$ cat config.mk
export PLATFORM = asap7
export DESIGN_NAME = vsa_mem_unit
export DESIGN_NICKNAME = d
export VERILOG_FILES = /design/src/rtl/vsa_mem_unit_pkg.sv /design/src/rtl/vsa_nibble_packer.sv /design/src/rtl/vsa_mem_unit.sv
export SDC_FILE = /design/constraint.sdc
export NUM_CORES = 1
export LEC_CHECK = 0
export BUFFER_PORTS_ARGS = -buffer_cell BUFx2_ASAP7_75t_R
export CORE_ASPECT_RATIO = 1.5
export CORE_MARGIN = 1.2
export CORE_UTILIZATION = 42
export CORNER = BC
export DETAILED_ROUTE_END_ITERATION = 8
export HOLD_SLACK_MARGIN = 5.0
export SYNTH_ARGS = -nofsm -noshare
export SYNTH_HDL_FRONTEND = slang
export SYNTH_HIERARCHICAL = 1
export SYNTH_MINIMUM_KEEP_SIZE = 0
export SYNTH_SLANG_ARGS = --single-unit
$ cat constraint.sdc
# times in ps, capacitances in fF
create_clock -name clock -period 448 [get_ports clock]
set_clock_uncertainty 15 [all_clocks]
set_input_delay 0 -clock clock [delete_from_list [all_inputs] [get_ports clock]]
set_output_delay 0 -clock clock [all_outputs]
set_load 1 [all_outputs]
$ cat src/rtl/vsa_mem_unit_pkg.sv
// Shared widths, FSM encoding and debug struct for the VSA memory subsystem.
package vsa_mem_unit_pkg;

  localparam int IW    = 12;
  localparam int DW    = 5;
  localparam int AW    = 5;
  localparam int DEPTH = 2 ** AW;
  localparam int CNTW  = 8;

  typedef enum logic [1:0] {
    ST_LOAD = 2'd0,
    ST_RUN  = 2'd1,
    ST_ERR  = 2'd2
  } vsa_state_e;

  typedef struct packed {
    vsa_state_e      state;
    logic [AW-1:0]   ld_addr;
    logic [1:0]      nib_idx;
  } mem_dbg_t;

  function automatic logic [CNTW-1:0] sat_inc(input logic [CNTW-1:0] val);
    return (val == '1) ? val : val + CNTW'(1);
  endfunction

endpackage

$ cat src/rtl/vsa_nibble_packer.sv
// Assembles three MSB-first loader nibbles into one 12-bit instruction word.
module vsa_nibble_packer
  import vsa_mem_unit_pkg::*;
(
  input  logic          clock,
  input  logic          reset,
  input  logic          xfer,
  input  logic [3:0]    nibble,
  input  logic          last,
  output logic [IW-1:0] word,
  output logic          word_done,
  output logic          last_misaligned,
  output logic [1:0]    nib_idx
);

  logic [7:0] shift_q;

  // The third nibble is combined combinationally so the word lands in the
  // same cycle as its final transfer.
  assign word            = {shift_q, nibble};
  assign word_done       = xfer && (nib_idx == 2'd2);
  assign last_misaligned = xfer && last && (nib_idx != 2'd2);

  always_ff @(posedge clock) begin
    if (reset) begin
      nib_idx <= 2'd0;
      shift_q <= '0;
    end else if (xfer) begin
      shift_q <= {shift_q[3:0], nibble};
      if (nib_idx == 2'd2 || last) nib_idx <= 2'd0;
      else                         nib_idx <= nib_idx + 2'd1;
    end
  end

endmodule

$ cat src/rtl/vsa_mem_unit.sv
// VSA memory subsystem: loader FSM, 32x12 instruction memory, 32x5 data memory.
module vsa_mem_unit
  import vsa_mem_unit_pkg::*;
(
  input  logic            clock,
  input  logic            reset,
  input  logic            ld_valid,
  input  logic [3:0]      ld_nibble,
  input  logic            ld_last,
  output logic            ld_ready,
  output logic            run,
  output logic            load_err,
  input  logic [AW-1:0]   PC,
  output logic [IW-1:0]   instruction,
  input  logic [AW-1:0]   ALUOutput,
  input  logic [DW-1:0]   dataout,
  input  logic            wr,
  output logic [DW-1:0]   datain,
  output logic [CNTW-1:0] st_count,
  output mem_dbg_t        dbg
);

  // Loader handshake: a nibble moves on any posedge where ld_valid and
  // ld_ready are both high; ld_ready depends only on state, never on ld_valid.

  vsa_state_e    state, next_state;
  logic [AW-1:0] ld_addr;
  logic [IW-1:0] imem [DEPTH];
  logic [DW-1:0] dmem [DEPTH];

  logic          xfer;
  logic [IW-1:0] word;
  logic          word_done;
  logic          last_misaligned;
  logic [1:0]    nib_idx;
  logic          store;

  assign ld_ready = (state == ST_LOAD);
  assign run      = (state == ST_RUN);
  assign load_err = (state == ST_ERR);
  assign xfer     = ld_valid && ld_ready;
  assign store    = run && wr;

  assign instruction = run ? imem[PC] : '0;
  assign datain      = run ? dmem[ALUOutput] : '0;

  assign dbg = '{state: state, ld_addr: ld_addr, nib_idx: nib_idx};

  vsa_nibble_packer u_packer (
    .clock           (clock),
    .reset           (reset),
    .xfer            (xfer),
    .nibble          (ld_nibble),
    .last            (ld_last),
    .word            (word),
    .word_done       (word_done),
    .last_misaligned (last_misaligned),
    .nib_idx         (nib_idx)
  );

  always_comb begin
    next_state = state;
    case (state)
      ST_LOAD: begin
        if (last_misaligned)
          next_state = ST_ERR;
        else if (word_done && (ld_last || ld_addr == AW'(DEPTH - 1)))
          next_state = ST_RUN;
      end
      ST_RUN:  next_state = ST_RUN;
      ST_ERR:  next_state = ST_ERR;
      default: next_state = ST_ERR;
    endcase
  end

  always_ff @(posedge clock) begin
    if (reset) begin
      state    <= ST_LOAD;
      ld_addr  <= '0;
      st_count <= '0;
      for (int i = 0; i < DEPTH; i++) begin
        imem[i] <= '0;
        dmem[i] <= '0;
      end
    end else begin
      state <= next_state;
      // word_done only fires in LOAD because xfer is gated by ld_ready.
      if (word_done) begin
        imem[ld_addr] <= word;
        ld_addr       <= ld_addr + AW'(1);
      end
      if (store) begin
        dmem[ALUOutput] <= dataout;
        st_count        <= sat_inc(st_count);
      end
    end
  end

endmodule

$ cat asap7_excerpts/config.mk
# From asap7/config.mk (excerpt)
# The design's config.mk overrides what is set with ?=.
export DONT_USE_CELLS          = *x1p*_ASAP7* *xp*_ASAP7*
export DONT_USE_CELLS          += SDF* ICG*
export PLACE_DENSITY ?= 0.60
export MIN_ROUTING_LAYER       ?= M2
export MIN_CLK_ROUTING_LAYER   ?= M4
export MAX_ROUTING_LAYER       ?= M7
$ cat asap7_excerpts/tech.lef
# From asap7/lef/asap7_tech_1x_201209.lef (excerpt)
LAYER M1
  TYPE ROUTING ;
  DIRECTION VERTICAL ;
  PITCH 0.036 ;
  WIDTH 0.018 ;
END M1
LAYER M2
  TYPE ROUTING ;
  DIRECTION HORIZONTAL ;
  WIDTH 0.018 ;
  PITCH 0.045 0.036 ;
END M2
LAYER M3
  TYPE ROUTING ;
  DIRECTION VERTICAL ;
  PITCH 0.036 ;
  WIDTH 0.018 ;
END M3
LAYER M4
  TYPE ROUTING ;
  DIRECTION HORIZONTAL ;
  PITCH 0.048 ;
  WIDTH 0.024 ;
END M4
LAYER M5
  TYPE ROUTING ;
  DIRECTION VERTICAL ;
  PITCH 0.048 ;
  WIDTH 0.024 ;
END M5
LAYER M6
  TYPE ROUTING ;
  DIRECTION HORIZONTAL ;
  PITCH 0.064 ;
  WIDTH 0.032 ;
END M6
LAYER M7
  TYPE ROUTING ;
  DIRECTION VERTICAL ;
  PITCH 0.064 ;
  WIDTH 0.032 ;
  TYPE ROUTING ;
  DIRECTION VERTICAL ;
END M7
# From asap7/lef/asap7sc7p5t_28_R_1x_220121a.lef (excerpt)
SITE asap7sc7p5t
  CLASS CORE ;
  SIZE 0.054 BY 0.270 ;
END asap7sc7p5t
$ cat asap7_excerpts/setRC.tcl
# From asap7/setRC.tcl (excerpt)
# Resistance in kohm and capacitance in fF, per um of wire. Final timing uses extracted values instead.
set_layer_rc -layer M2 -resistance 4.62311E-02 -capacitance 1.84542E-01
set_layer_rc -layer M3 -resistance 3.63251E-02 -capacitance 1.53955E-01
set_layer_rc -layer M4 -resistance 2.03083E-02 -capacitance 1.89434E-01
set_layer_rc -layer M5 -resistance 1.93005E-02 -capacitance 1.71593E-01
set_layer_rc -layer M6 -resistance 1.18619E-02 -capacitance 1.76146E-01
set_layer_rc -layer M7 -resistance 1.25311E-02 -capacitance 1.47030E-01
set_wire_rc -signal -resistance 3.23151E-02 -capacitance 1.73323E-01
set_wire_rc -clock -resistance 5.13971E-02 -capacitance 1.44549E-01
$ cat asap7_excerpts/cells.lib
/* Excerpt of the cell library that the flow read, with its values unchanged. Cells: for some kinds
   of gate, the type with the most instances after synthesis of run 1. Some cells of the worst setup
   path after synthesis of run 1 are included. Delay tables are given for some arcs of that path,
   cut to the rows and columns near its slews and loads. Of an arc's conditions, only those that set
   its delay on the path are kept. Units and nominal conditions, the same in each file, are given
   once. Other cells, attributes and tables are omitted. */
/* asap7/lib/NLDM/asap7sc7p5t_INVBUF_RVT_FF_nldm_220122.lib.gz */
library (asap7sc7p5t_INVBUF_RVT_FF_nldm_211120) {
  delay_model : table_lookup;
  capacitive_load_unit (1,ff);
  leakage_power_unit : "1pW";
  time_unit : "1ps";
  voltage_unit : "1V";
  nom_temperature : 0;
  nom_voltage : 0.77;
  operating_conditions (PVT_0P77V_0C) {
    process : 1;
    temperature : 0;
    voltage : 0.77;
  }
  lu_table_template (delay_template_7x7_x1) {
    variable_1 : input_net_transition;
    variable_2 : total_output_net_capacitance;
  }
  cell (BUFx3_ASAP7_75t_R) {
    area : 0.08748;
    pin (Y) {
      direction : output;
      function : "A";
      timing () {
        related_pin : "A";
        timing_sense : positive_unate;
        timing_type : combinational;
        cell_fall (delay_template_7x7_x1) {
          index_1 ("5, 10");
          index_2 ("5.76, 11.52");
          values ( \
            "16.5021, 21.2998", \
            "18.1104, 22.91" \
          );
        }
      }
    }
    pin (A) {
      direction : input;
      capacitance : 0.693513;
    }
  }
  cell (INVx1_ASAP7_75t_R) {
    area : 0.04374;
    leakage_power () {
      value : 32.6162;
    }
    pin (Y) {
      direction : output;
      function : "!A";
    }
    pin (A) {
      direction : input;
      capacitance : 0.683716;
    }
  }
  cell (INVx2_ASAP7_75t_R) {
    area : 0.05832;
    pin (Y) {
      direction : output;
      function : "!A";
      timing () {
        related_pin : "A";
        timing_sense : negative_unate;
        timing_type : combinational;
        cell_fall (delay_template_7x7_x1) {
          index_1 ("5, 10");
          index_2 ("1.44, 2.88");
          values ( \
            "4.47426, 6.20442", \
            "5.5889, 7.70026" \
          );
        }
      }
    }
    pin (A) {
      direction : input;
      capacitance : 1.32045;
    }
  }
}
/* asap7/lib/NLDM/asap7sc7p5t_OA_RVT_FF_nldm_211120.lib.gz */
library (asap7sc7p5t_OA_RVT_FF_nldm_211120) {
  lu_table_template (delay_template_7x7_x1) {
    variable_1 : input_net_transition;
    variable_2 : total_output_net_capacitance;
  }
  cell (OA211x2_ASAP7_75t_R) {
    area : 0.11664;
    pin (Y) {
      direction : output;
      function : "(A1 * B * C) + (A2 * B * C)";
      timing () {
        related_pin : "B";
        timing_sense : positive_unate;
        timing_type : combinational;
        when : "(A1 * !A2 * C)";
        cell_rise (delay_template_7x7_x1) {
          index_1 ("10, 20");
          index_2 ("1.44, 2.88, 5.76");
          values ( \
            "21.0047, 23.8775, 28.6563", \
            "23.1398, 26.0131, 30.7879" \
          );
        }
      }
    }
    pin (A1) {
      direction : input;
      capacitance : 0.541166;
    }
    pin (A2) {
      direction : input;
      capacitance : 0.570419;
    }
    pin (B) {
      direction : input;
      capacitance : 0.437017;
    }
    pin (C) {
      direction : input;
      capacitance : 0.447261;
    }
  }
  cell (OA21x2_ASAP7_75t_R) {
    area : 0.10206;
    leakage_power () {
      value : 118.393;
    }
    pin (Y) {
      direction : output;
      function : "(A1 * B) + (A2 * B)";
    }
    pin (A1) {
      direction : input;
      capacitance : 0.618357;
    }
    pin (A2) {
      direction : input;
      capacitance : 0.64849;
    }
    pin (B) {
      direction : input;
      capacitance : 0.636321;
    }
  }
}
/* asap7/lib/NLDM/asap7sc7p5t_SIMPLE_RVT_FF_nldm_211120.lib.gz */
library (asap7sc7p5t_SIMPLE_RVT_FF_nldm_250407) {
  lu_table_template (delay_template_7x7) {
    variable_1 : input_net_transition;
    variable_2 : total_output_net_capacitance;
  }
  cell (AND3x1_ASAP7_75t_R) {
    area : 0.08748;
    pin (Y) {
      direction : output;
      function : "(A * B * C)";
      timing () {
        related_pin : "A";
        timing_sense : positive_unate;
        timing_type : combinational;
        cell_rise (delay_template_7x7) {
          index_1 ("10, 20, 40");
          index_2 ("0.72, 1.44, 2.88");
          values ( \
            "17.3127, 19.9042, 24.3472", \
            "19.8466, 22.4517, 26.9087", \
            "23.2598, 25.891, 30.4629" \
          );
        }
      }
    }
    pin (A) {
      direction : input;
      capacitance : 0.653322;
    }
    pin (B) {
      direction : input;
      capacitance : 0.612447;
    }
    pin (C) {
      direction : input;
      capacitance : 0.645417;
    }
  }
  cell (NAND2x1_ASAP7_75t_R) {
    area : 0.08748;
    cell_leakage_power : 73.0228;
    leakage_power () {
      value : 73.0228;
    }
    pin (Y) {
      direction : output;
      function : "(!A) + (!B)";
      timing () {
        related_pin : "B";
        timing_sense : negative_unate;
        timing_type : combinational;
        cell_rise (delay_template_7x7) {
          index_1 ("5, 10, 20, 40");
          index_2 ("0.72, 1.44, 2.88");
          values ( \
            "6.22961, 8.31209, 12.2772", \
            "7.80387, 9.91639, 13.8902", \
            "10.0462, 12.84, 17.2648", \
            "13.3297, 16.99, 22.7989" \
          );
        }
      }
    }
    pin (A) {
      direction : input;
      capacitance : 1.07898;
    }
    pin (B) {
      direction : input;
      capacitance : 1.08055;
    }
  }
  cell (OR3x1_ASAP7_75t_R) {
    area : 0.08748;
    pin (Y) {
      direction : output;
      function : "(A) + (B) + (C)";
      timing () {
        related_pin : "A";
        timing_sense : positive_unate;
        timing_type : combinational;
        cell_fall (delay_template_7x7) {
          index_1 ("5, 10");
          index_2 ("2.88, 5.76");
          values ( \
            "24.8166, 32.2026", \
            "26.045, 33.4353" \
          );
        }
      }
    }
    pin (A) {
      direction : input;
      capacitance : 0.653695;
    }
    pin (B) {
      direction : input;
      capacitance : 0.613187;
    }
    pin (C) {
      direction : input;
      capacitance : 0.646268;
    }
  }
}
/* asap7/lib/NLDM/asap7sc7p5t_SEQ_RVT_FF_nldm_220123.lib */
library (asap7sc7p5t_SEQ_RVT_FF_nldm_220123) {
  lu_table_template (delay_template_7x7) {
    variable_1 : input_net_transition;
    variable_2 : total_output_net_capacitance;
  }
  cell (DFFHQNx1_ASAP7_75t_R) {
    area : 0.2916;
    leakage_power () {
      value : 150.698;
    }
    pin (QN) {
      direction : output;
      function : "IQN";
      timing () {
        related_pin : "CLK";
        timing_sense : non_unate;
        timing_type : rising_edge;
        cell_rise (delay_template_7x7) {
          index_1 ("5, 10");
          index_2 ("1.44, 2.88, 5.76, 11.52");
          values ( \
            "37.0862, 42.5329, 51.6495, 67.6078", \
            "38.6193, 44.0722, 53.2093, 69.1807" \
          );
        }
      }
    }
    pin (CLK) {
      direction : input;
      capacitance : 0.52201;
    }
    pin (D) {
      direction : input;
      capacitance : 0.62135;
    }
    ff (IQN,IQNN) {
      clocked_on : "CLK";
      next_state : "!D";
    }
  }
}
# Word-level counts from Yosys, hierarchy flattened
# Memory sizes are Yosys's and may differ from the RTL's.
# Index checks and enable logic that the tools add are counted.
totals:
  ff_bits: 25
  word_cells: 50
  ramBits: 544
  in_bits: 24
  memories: 2
  out_inout_bits: 37
mem_list:
  columns: ["name", "words", "word_bits", "read_ports", "rd_ports_with_merged_regs", "write_ports", "line", "rtl"]
  rows:
  - ["imem", 32, 12, 1, 0, 32, "vsa_mem_unit.sv:28", "logic [IW-1:0] imem [DEPTH];"]
  - ["dmem", 32, 5, 1, 0, 32, "vsa_mem_unit.sv:29", "logic [DW-1:0] dmem [DEPTH];"]
classes:
  add_sub_neg: 3
  n_bitwise: 1
  reduce_logical: 12
  eq_ne: 7
  mux: 20
ops:
  columns: ["cell", "n"]
  rows:
  - ["2-to-1 mux 12 bit", 2]
  - ["2-to-1 mux 5 bit", 4]
  - ["OR reduction 12 bit", 1]
  - ["2-to-1 mux 1 bit", 10]
  - ["adder 8 x 1 -> 8 bit, second input constant", 1]
  - ["equality test 8 bit, second input constant", 1]
  - ["logical AND 1 bit", 6]
  - ["2-to-1 mux 2 bit", 3]
  - ["adder 5 x 1 -> 5 bit, second input constant", 1]
  - ["equality test 5 bit, second input constant", 1]
  - ["OR reduction 5 bit", 1]
  - ["equality test 2 bit, second input constant", 2]
  - ["case mux 2 bit (2 select lines)", 1]
  - ["inequality test 3 x 1 -> 1 bit, second input constant", 1]
  - ["adder 2 x 1 -> 2 bit, second input constant", 1]
  - ["equality test 2 x 1 -> 1 bit, second input constant", 1]
  - ["zero test 2 bit", 1]
  - ["logical OR 1 bit", 2]
  - ["inequality test 2 bit, second input constant", 1]
  - ["AND reduction 2 bit", 1]
  - ["NOT 1 bit", 1]

# Longest topological paths before layout
# Gate-level depths: netlist of run 1.
logic_depth:
  depth_word: 8
  mapped_depth: 14
  ltp_nobuf: 7

# Cells and area by module
# Netlist of run 1, hierarchy kept.
by_module_without_submodules:
  columns: ["module", "area_each_um2", "n_inst", "cells_per_inst", "seq_area_each_um2"]
  rows:
  - ["vsa_mem_unit", 415.486, 1, 3239, 163.004]
  - ["vsa_nibble_packer", 6.546, 1, 53, 2.916]

# Worst setup path after synthesis of run 1
# No wires, ideal clock.
synth_timing:
  kind: "register to register"
  start: "register state[0]"
  end: "memory imem[31][10]"
  slack_ps: 148.0
  setup_ps: 15.2
  period_less_slack_ps: 300.0
  t_arrival_ps: 269.8
  n_path_buf: 5
  path_stages_with_launch: 13
  t_required_ps: 417.8
  path_cell_list: "DFFHQNx1 > AND3x1 > BUFx6f > BUFx6f > AND3x1 > BUFx6f > INVx2 > OR3x1 > OR4x1 > BUFx3 > BUFx6f > NAND2x1 > OA211x2"
synth_lines:
  columns: ["item", "line", "rtl"]
  rows:
  - ["start: declaration", "vsa_mem_unit.sv:26", "vsa_state_e state, next_state;"]
  - ["start signal: assignment", "vsa_mem_unit.sv:86", "state <= next_state;"]
  - ["end: declaration", "vsa_mem_unit.sv:28", null]

# The excerpt's cells in the synthesized netlist of run 1
synth_cell_usage:
  columns: ["cell", "n", "total_area_um2"]
  rows:
  - ["DFFHQNx1", 569, 165.920]
  - ["OA21x2", 442, 45.111]
  - ["INVx1", 301, 13.166]
  - ["NAND2x1", 283, 24.757]
  - ["OA211x2", 234, 27.294]
  - ["OR3x1", 106, 9.273]
  - ["AND3x1", 99, 8.661]
  - ["BUFx3", 65, 5.686]
  - ["INVx2", 11, 0.642]
  - ["other types (23)", 1182, 121.524]
  - ["all cells", 3292, 422.033]

# Cell delays on the worst setup path before layout of run 1
# No wires, ideal clock.
synth_path_start:
  kind: "register to register"
  launch_clock_arrival_ps: 0.0
synth_path_arcs:
  columns: ["cell", "pins", "edges", "input_transition_ps", "fanout", "load_fF", "arc_delay_ps", "out_arrival_ps"]
  rows:
  - ["DFFHQNx1", "CLK -> QN", "rise -> rise", 0.0, 7, 4.82, 47.1, 47.1]
  - ["AND3x1", "B -> Y", "rise -> rise", 36.7, 1, 1.33, 24.1, 71.2]
  - ["BUFx6f", "A -> Y", "rise -> rise", 13.2, 6, 6.12, 15.5, 86.7]
  - ["BUFx6f", "A -> Y", "rise -> rise", 9.6, 10, 7.54, 15.2, 101.9]
  - ["AND3x1", "A -> Y", "rise -> rise", 10.9, 1, 1.33, 19.8, 121.7]
  - ["BUFx6f", "A -> Y", "rise -> rise", 13.0, 8, 6.51, 15.6, 137.2]
  - ["INVx2", "A -> Y", "rise -> fall", 10.0, 3, 1.96, 6.4, 143.6]
  - ["OR3x1", "A -> Y", "fall -> fall", 7.3, 7, 5.10, 31.1, 174.7]
  - ["OR4x1", "D -> Y", "fall -> fall", 29.7, 1, 0.69, 28.8, 203.5]
  - ["BUFx3", "A -> Y", "fall -> fall", 10.0, 8, 8.51, 20.4, 223.9]
  - ["BUFx6f", "A -> Y", "fall -> fall", 17.1, 10, 9.43, 18.9, 242.8]
  - ["NAND2x1", "B -> Y", "fall -> rise", 11.6, 1, 0.44, 7.3, 250.1]
  - ["OA211x2", "B -> Y", "rise -> rise", 11.5, 1, 0.62, 19.7, 269.8]
synth_capture:
  t_arrival_ps: 269.8
  t_required_ps: 417.8
  slack_ps: 148.0

==> run metrics, run 1 <==
endpoint class of the critical path flop; Post-synth ARST share 0; CTS Buf Count 29; largest net degree at the start of global routing 98; Gate power share 0.084; share of the synthesized area in the top cell type 0.393; Critical Path RT 499 ps; post-route non-filler standard cell count 3555; Core Area 997 sq um; Seq/Total Area, Yosys 0.393; top cell type by total area after synthesis DFFHQNx1; status finished with violations; CP Class flop to flop; WHS Path Cells 5; DR vias 28733; chip height 41.2 um; Synth Area per Inst 0.128 sq um; Hold Path Class primary input to flop; register share of total power 0.522; # DRC 0; sw power 918 uW; Initial Util 0.423; CTS clk-pin slew, worst paths 16 ps; maximum root-to-sink buffer count 3; yosys warns 33; DR pass1 iterations 4; ant diodes 0; Power Total 3670 uW; Slew headroom -0.0194; drt total wl 9650 um; RePlAce Congestion 0.575; final core utilization 0.434; RSZ-0062 raised after global routing false; total negative setup slack 0 ps; Worst Reg2Reg Path Length in Cells 8; CTS H-Tree Depth 1; Post-Synthesis Cell Area 422 sq um; maximum VDD drop 3220 uV; critical path arrival 428 ps; Max-Cap Viols 0; Least-Margin Pin Slew 326 ps; Via density 8.08; Final Max Slew Viols 16; CTS tree built; pwr dens 8490 nW/um^2; crit path time final 376 ps; clock latency on the worst-skew pair 80 ps; Mapped Cells 3292; Routed WL per cell 2.71 um; dpl cells 3397; initial DRC count 735; # fillers 4866; HPWL after detailed placement 6180 um; chip width 28.3 um; first-pass GRT wire length 14600 um; hold violation count in the final report 0; GRT Overall Usage 0.0966; CTS root buffer BUFx8; Clock Power Share 0.394; I/O pin total 61; Final setup viols 0; die area 1170 sq um; number of routed nets with antenna violations 0; post-synth cell types 32; top_reg_cell synth DFFHQNx1; gr ovfl total 0; ranking of synthesized cells by area DFFHQNx1 (39%), OA21x2 (11%), OAI21x1 (9.7%), OA211x2 (6.5%), NAND2x1 (5.9%); crit-path max FO 24; area growth from synthesis to layout 2.52%; share of layout cells above drive strength 1 0.330; NumNets Final 3200; Leak Pwr 0.298 uW; vias in the first global route 25902; Port Buffers 60; num rows 143; Tcrit/Tclk final 0.840; failing checks slew limit; flop and latch count out of synthesis 569; post-synthesis net count 3316; clk sinks 569; CP Launch Type flop; maximum clock frequency 2660 MHz; Cell Int Power 2750 uW; Net Sw Frac 0.250
placed cells by master, fill, tap and decap left out, types with 26 or more instances in the layout:
cell,count
AND3x1,99
OAI21x1,350
AO32x1,45
OR4x1,31
OA21x2,442
OR3x1,106
NOR2x1,75
INVx1,301
OR2x2,43
OA211x2,234
AO21x1,203
DFFHQNx1,569
BUFx16f,26
BUFx2,165
NOR3x1,62
NAND2x1,283
BUFx3,32
power by group through the flow:
| stage | registers, uW | logic, uW | clock network (uW) |
|---|---|---|---|
| after floorplan | 1990 | 256 | 0 |
| after global placement | 1990 | 287 | 0 |
| after detailed placement | 1990 | 288 | 0 |
| after CTS | 1920 | 304 | 1460 |
| after global routing | 1910 | 319 | 1510 |
| final | 1920 | 307 | 1450 |
per-layer routing:
layer / track usage / wire length [um]
M3: 0.222 / 5250
M2: 0.211 / 3520
M7: 0 / 0
M4: 0.0124 / 639
M5: 0.0178 / 239
M6: 0 / 0
cell usage after synthesis, types with 15 or more instances:
| library cell | instances |
|---|---|
| NOR2x1 | 75 |
| OA211x2 | 234 |
| NOR3x1 | 62 |
| OR4x1 | 31 |
| OR2x2 | 43 |
| INVx1 | 301 |
| OA21x2 | 442 |
| OR3x1 | 106 |
| BUFx2 | 254 |
| AND3x1 | 99 |
| NAND2x1 | 283 |
| AND2x2 | 19 |
| AO21x1 | 203 |
| DFFHQNx1 | 569 |
| OAI21x1 | 350 |
| BUFx6f | 26 |
| AO32x1 | 45 |
| BUFx3 | 65 |
| NAND2x2 | 15 |
critical path: stages (launching register included):
cell and delay [ps]:
DFFHQNx1 58, AND3x1 24, BUFx2 15, AND3x1 38, AND2x2 41, AND3x1 73, NAND2x2 50, OAI21x1 15
OA21x2 19
registers in the layout, indices dropped and copies added, names as in the netlist:
signal / cells
imem: 384
dmem: 160
st_count: 8
u_packer/shift_q: 8
ld_addr: 5
state: 2
u_packer/nib_idx: 2
worst paths after layout:
| check | end | slack, ps | startpoint |
|---|---|---|---|
| min | dmem[23][3] | 5 | ALUOutput[0] |
| min reg2reg | imem[13][10] | 31 | imem[13][10] |
| max | imem[4][11] | 72 | state[1] |
| max reg2reg | imem[4][11] | 72 | state[1] |
stage by stage:
step	instance area, sq um	hold WS (ps)	setup slack, ps
after floorplan	422	-4.29	148
after global placement	412	17.8	92.5
after detailed placement	412	17.8	88.9
after CTS	433	5.80	76.9
after global routing	433	6.54	62.6
final	433	5.39	71.5
repair_timing:
| action | CTS | global route |
|---|---|---|
| hold buffers | 106 | 0 |
| gates resized for setup | 0 | 0 |
| setup buffers | 0 | 0 |
| endpoints found under the hold margin | 379 | 0 |
kinds of logic after synthesis:
logic type / share of synthesized area
compound gates: 0.332
buf+inv: 0.101
flops: 0.393
xor+xnor: 0.00190
simple gates: 0.172
final cells by class:
| cell class | instances | area (sq um) | area share |
|---|---|---|---|
| clock buffers | 41 | 11.4 | 0.0264 |
| clock inverters | 11 | 1.46 | 0.00337 |
| inverters | 313 | 13.9 | 0.0321 |
| multi-input cells | 2059 | 214 | 0.494 |
| flip-flops and latches | 569 | 166 | 0.383 |
| well taps | 358 | 10.4 | 0.0241 |
| repair buffers | 204 | 16.0 | 0.0370 |
Power figures use the tool's default switching activity.
==> inputs of run 2 (changes only) <==
Clock period 448 ps to 370 ps, I/O delays scaled along.
==> run 2 against run 1 <==
  * The flow now finishes without violations
  * Final area is 0.34% higher
  * Setup slack worse by 48 ps
  * Core utilization is 0.15 points higher
  * Sequential cell count stayed put
  * Total power is 22% higher
  * Cell count is 0.37% higher
  * Count of clock-buffer cells in the layout is 5 higher
  * Largest cell class unchanged
  * Largest power group unchanged
==> run metrics, run 2 (synthesis gave the netlist of run 1 again) <==
status finished, final reports clean; RePlAce Congestion 0.583; largest net degree at the start of global routing 116; Leak Pwr 0.300 uW; CTS Buf Count 28; number of routed nets with antenna violations 0; pwr dens 10300 nW/um^2; crit path time final 347 ps; dpl cell area 414 sq um; most common cell after layout, fill and taps aside DFFHQNx1; hold violation count in the final report 0; WHS Path Cells 8; crit-path max FO 24; gr ovfl total 0; num rows 143; ant diodes 0; CP Launch Type flop; Core Area 997 sq um; I/O pin total 61; vias in the first global route 26160; CTS H-Tree Depth 1; Critical Path RT 421 ps; maximum root-to-sink buffer count 3; maximum VDD drop 4370 uV; clk sinks 569; chip height 41.2 um; drt total wl 9720 um; Reg with most FFs imem; NumNets Final 3213; area growth from synthesis to layout 2.87%; CP Class flop to flop; critical path arrival 397 ps; Final Max Slew Viols 0; clock latency on the worst-skew pair 79 ps; Slew headroom 0.158; DR vias 28849; Via density 8.09; Power Total 4480 uW; Worst Reg2Reg Path Length in Cells 8; Final setup viols 0; # DRC 0; CTS root buffer BUFx8; maximum clock frequency 2890 MHz; HPWL after detailed placement 6280 um; Tcrit/Tclk final 0.937; Initial Util 0.423; most frequent cells in the layout DFFHQNx1 (569), OA21x2 (442), OAI21x1 (350); # fillers 4915; chip width 28.3 um; post-route cell area 434 sq um; endpoint class of the critical path flop; CTS clk-pin slew, worst paths 18 ps; GRT Overall Usage 0.0972; postcts setup bufs 0; share of layout cells above drive strength 1 0.333; Largest register FFs 384; biggest regs imem (384), dmem (160); Port Buffers 60; die area 1170 sq um; RSZ-0062 raised after global routing false; first-pass GRT wire length 14600 um; Routed WL per cell 2.72 um; Least-Margin Pin Slew 270 ps; Max-Cap Viols 0; DR pass1 iterations 4; CTS tree built; total negative setup slack 0 ps; initial DRC count 603; Hold Path Class primary input to flop
[run 2: per-stage QoR]
step / util / std cells / setup WS (ps) / hold slack [ps]
after global placement: 0.415 / 3412 / 45.9 / 21.8
after detailed placement: 0.415 / 3412 / 42.0 / 22.9
after global routing: 0.436 / 3568 / 19.5 / 7.91
after CTS: 0.436 / 3568 / 32.8 / 5.41
final: 0.436 / 3568 / 23.5 / 8.63
after floorplan: - / 3292 / 70.0 / -4.29
[run 2: report_power, final]
part / switching (uW) / internal, uW
logic: 251 / 118
clock network: 832 / 956
registers: 3.88 / 2320
total: 1090 / 3390
[run 2: worst paths after layout]
| kind | start | endpoint | slack, ps |
|---|---|---|---|
| max | state[1] | imem[8][1] | 23 |
| min | ld_valid | u_packer/shift_q[5] | 9 |
| max reg2reg | state[1] | imem[8][1] | 23 |
| min reg2reg | imem[4][3] | imem[4][3] | 31 |
[run 2: area by class of cell]
cell class | instances | area, sq um | share of cell area
Inverter | 313 | 13.9 | 0.0320
Sequential cell | 569 | 166 | 0.382
Timing Repair Buffer | 218 | 17.6 | 0.0404
Clock buffer | 46 | 12.4 | 0.0286
Clock inverter | 5 | 0.394 | 0.000907
Multi-Input combinational cell | 2059 | 214 | 0.492
Tap cell | 358 | 10.4 | 0.0240
[run 2: critical path, cell delays in order, from the launching register on]
cell and delay (ps):
DFFHQNx1 58, AND3x1 25, BUFx2 15, AND3x1 37, AND2x2 40, AND3x1 53, NAND2x2 42, OAI21x1 14
OA21x2 19
[run 2: timing repair]
action | in CTS | in global routing
hold endpoints to repair | 416 | 0
hold buffers | 105 | 0
gates resized for setup | 0 | 0
[run 2: per-layer routing]
layer / vias to the layer above / global-route usage / routed length [um]
M3: 1186 / 0.227 / 5340
M5: 0 / 0.0163 / 214
M4: 107 / 0.0119 / 606
M2: 16455 / 0.210 / 3560
M7: - / 0 / 0
M6: 0 / 0 / 0
M1: 11101 / - / -
==> inputs of run 3 (changes only) <==
Clock period 370 ps to 400 ps, I/O delays scaled along.
==> run 3 against run 2 <==
  * First-iteration DRC count up 24%
  * Core utilization about the same
  * Setup slack better by 18 ps
  * Combinational power down 5.9%
  * Via count up 0.46%
  * Total power down 7.0%
  * Final area about the same
  * Worst hold slack better by 0.60 ps
  * Critical path depth up 1
  * Largest cell class unchanged
  * Register-to-register slack better by 18 ps
  * Count of clock-buffer cells in the layout down 2
  * Cell count down 0.22%
==> run metrics, run 3 (synthesis gave the netlist of run 1 again) <==
Max-Cap Viols 0; ant diodes 0; maximum clock frequency 2790 MHz; chip width 28.3 um; clk sinks 569; Core Area 997 sq um; maximum root-to-sink buffer count 3; CP bufs+invs 2; most frequent cells in the layout DFFHQNx1 (569), OA21x2 (442), OAI21x1 (350); status finished, final reports clean; num rows 143; Power Total 4170 uW; CP Launch Type flop; critical path arrival 414 ps; first-pass GRT wire length 14600 um; Port Buffers 60; CTS clk-pin slew, worst paths 15 ps; most frequent CP cell AND3x1; number of routed nets with antenna violations 0; gr ovfl total 0; Post-CTS Hold Fix Bufs 101; Reg with most FFs imem; delay-heaviest family, CP simple AND/OR/NAND/NOR gates; Leak Pwr 0.299 uW; Final Max Slew Viols 0; total negative setup slack 0 ps; maximum VDD drop 4790 uV; largest net degree at the start of global routing 102; Slowest Stage Delay on Critical Path 57 ps; # DRC 0; DR pass1 iterations 4; initial DRC count 749; CP Class flop to flop; die area 1170 sq um; dpl cell area 413 sq um; GRT Overall Usage 0.0968; Hold Path Class primary input to flop; Cell Chain, Critical Path AND3x1 > BUFx2 > AND3x1 > AND2x2 > AND3x1 > NAND2x2 > OAI21x1 > OA21x2 > BUFx2; post-route non-filler standard cell count 3560; chip height 41.2 um; biggest regs imem (384), dmem (160); Via density 8.14; Slew headroom 0.00306; CTS Buf Count 29; CTS H-Tree Depth 1; share of layout cells above drive strength 1 0.331; hold violation count in the final report 0; postcts setup bufs 0; dpl cells 3405; RSZ-0062 raised after global routing false; Tcrit/Tclk final 0.897; DR vias 28983; most common cell after layout, fill and taps aside DFFHQNx1; Largest register FFs 384; I/O pin total 61; CTS root buffer BUFx8; Routed WL per cell 2.73 um; Least-Margin Pin Slew 319 ps; cts repair resizes 0; drt total wl 9700 um; CP max stage cell DFFHQNx1; Final setup viols 0; Critical Path RT 455 ps; crit path time final 359 ps; area growth from synthesis to layout 2.84%; HPWL after detailed placement 6260 um; RePlAce Congestion 0.614; Initial Util 0.423; setup ws final 41.1 ps; vias in the first global route 25958; endpoint class of the critical path flop; # fillers 4901; clock latency on the worst-skew pair 81 ps; setup slack at placement 62.7 ps; pwr dens 9600 nW/um^2; post-route cell area 434 sq um; CTS tree built; NumNets Final 3203; crit-path max FO 24
run 3: worst register-to-register path, stage delays in order (launching register included):
cell      delay, ps
DFFHQNx1         57
AND3x1           25
BUFx2            17
AND3x1           39
AND2x2           43
AND3x1           54
NAND2x2          40
OAI21x1          28
OA21x2           18
BUFx2            13
run 3: through the flow:
stage	utilization	hold WS, ps
after floorplan	-	-4.29
after global placement	0.415	19.2
after detailed placement	0.415	19.3
after CTS	0.435	5.81
after global routing	0.435	8.82
final	0.435	9.23
run 3: path summary, 6_finish.rpt:
path	startpoint	to	slack (ps)	cells after the start
setup / recovery	state[1]	imem[4][3]	41	9
hold / removal	ld_nibble[1]	imem[29][1]	9	6
setup reg to reg	state[1]	imem[4][3]	41	9
hold reg to reg	dmem[24][1]	dmem[24][1]	31	2
run 3: final cells by class:
| class | count | area, sq um | area share |
|---|---|---|---|
| multi-input combinational | 2059 | 214 | 0.492 |
| sequential | 569 | 166 | 0.382 |
| timing repair buffer | 207 | 16.8 | 0.0388 |
| inverter | 313 | 13.9 | 0.0320 |
| clock buffer | 44 | 12.0 | 0.0277 |
| tap | 358 | 10.4 | 0.0241 |
| clock inverter | 10 | 1.39 | 0.00319 |
run 3: power breakdown:
part | internal, uW | switching [uW]
clock network | 873 | 797
logic | 115 | 233
registers | 2140 | 3.62
run 3: metal layers:
metal | routed length (um) | global-route usage
M2 | 3480 | 0.209
M6 | 0 | 0
M4 | 685 | 0.0133
M5 | 225 | 0.0173
M7 | 0 | 0
M3 | 5310 | 0.224
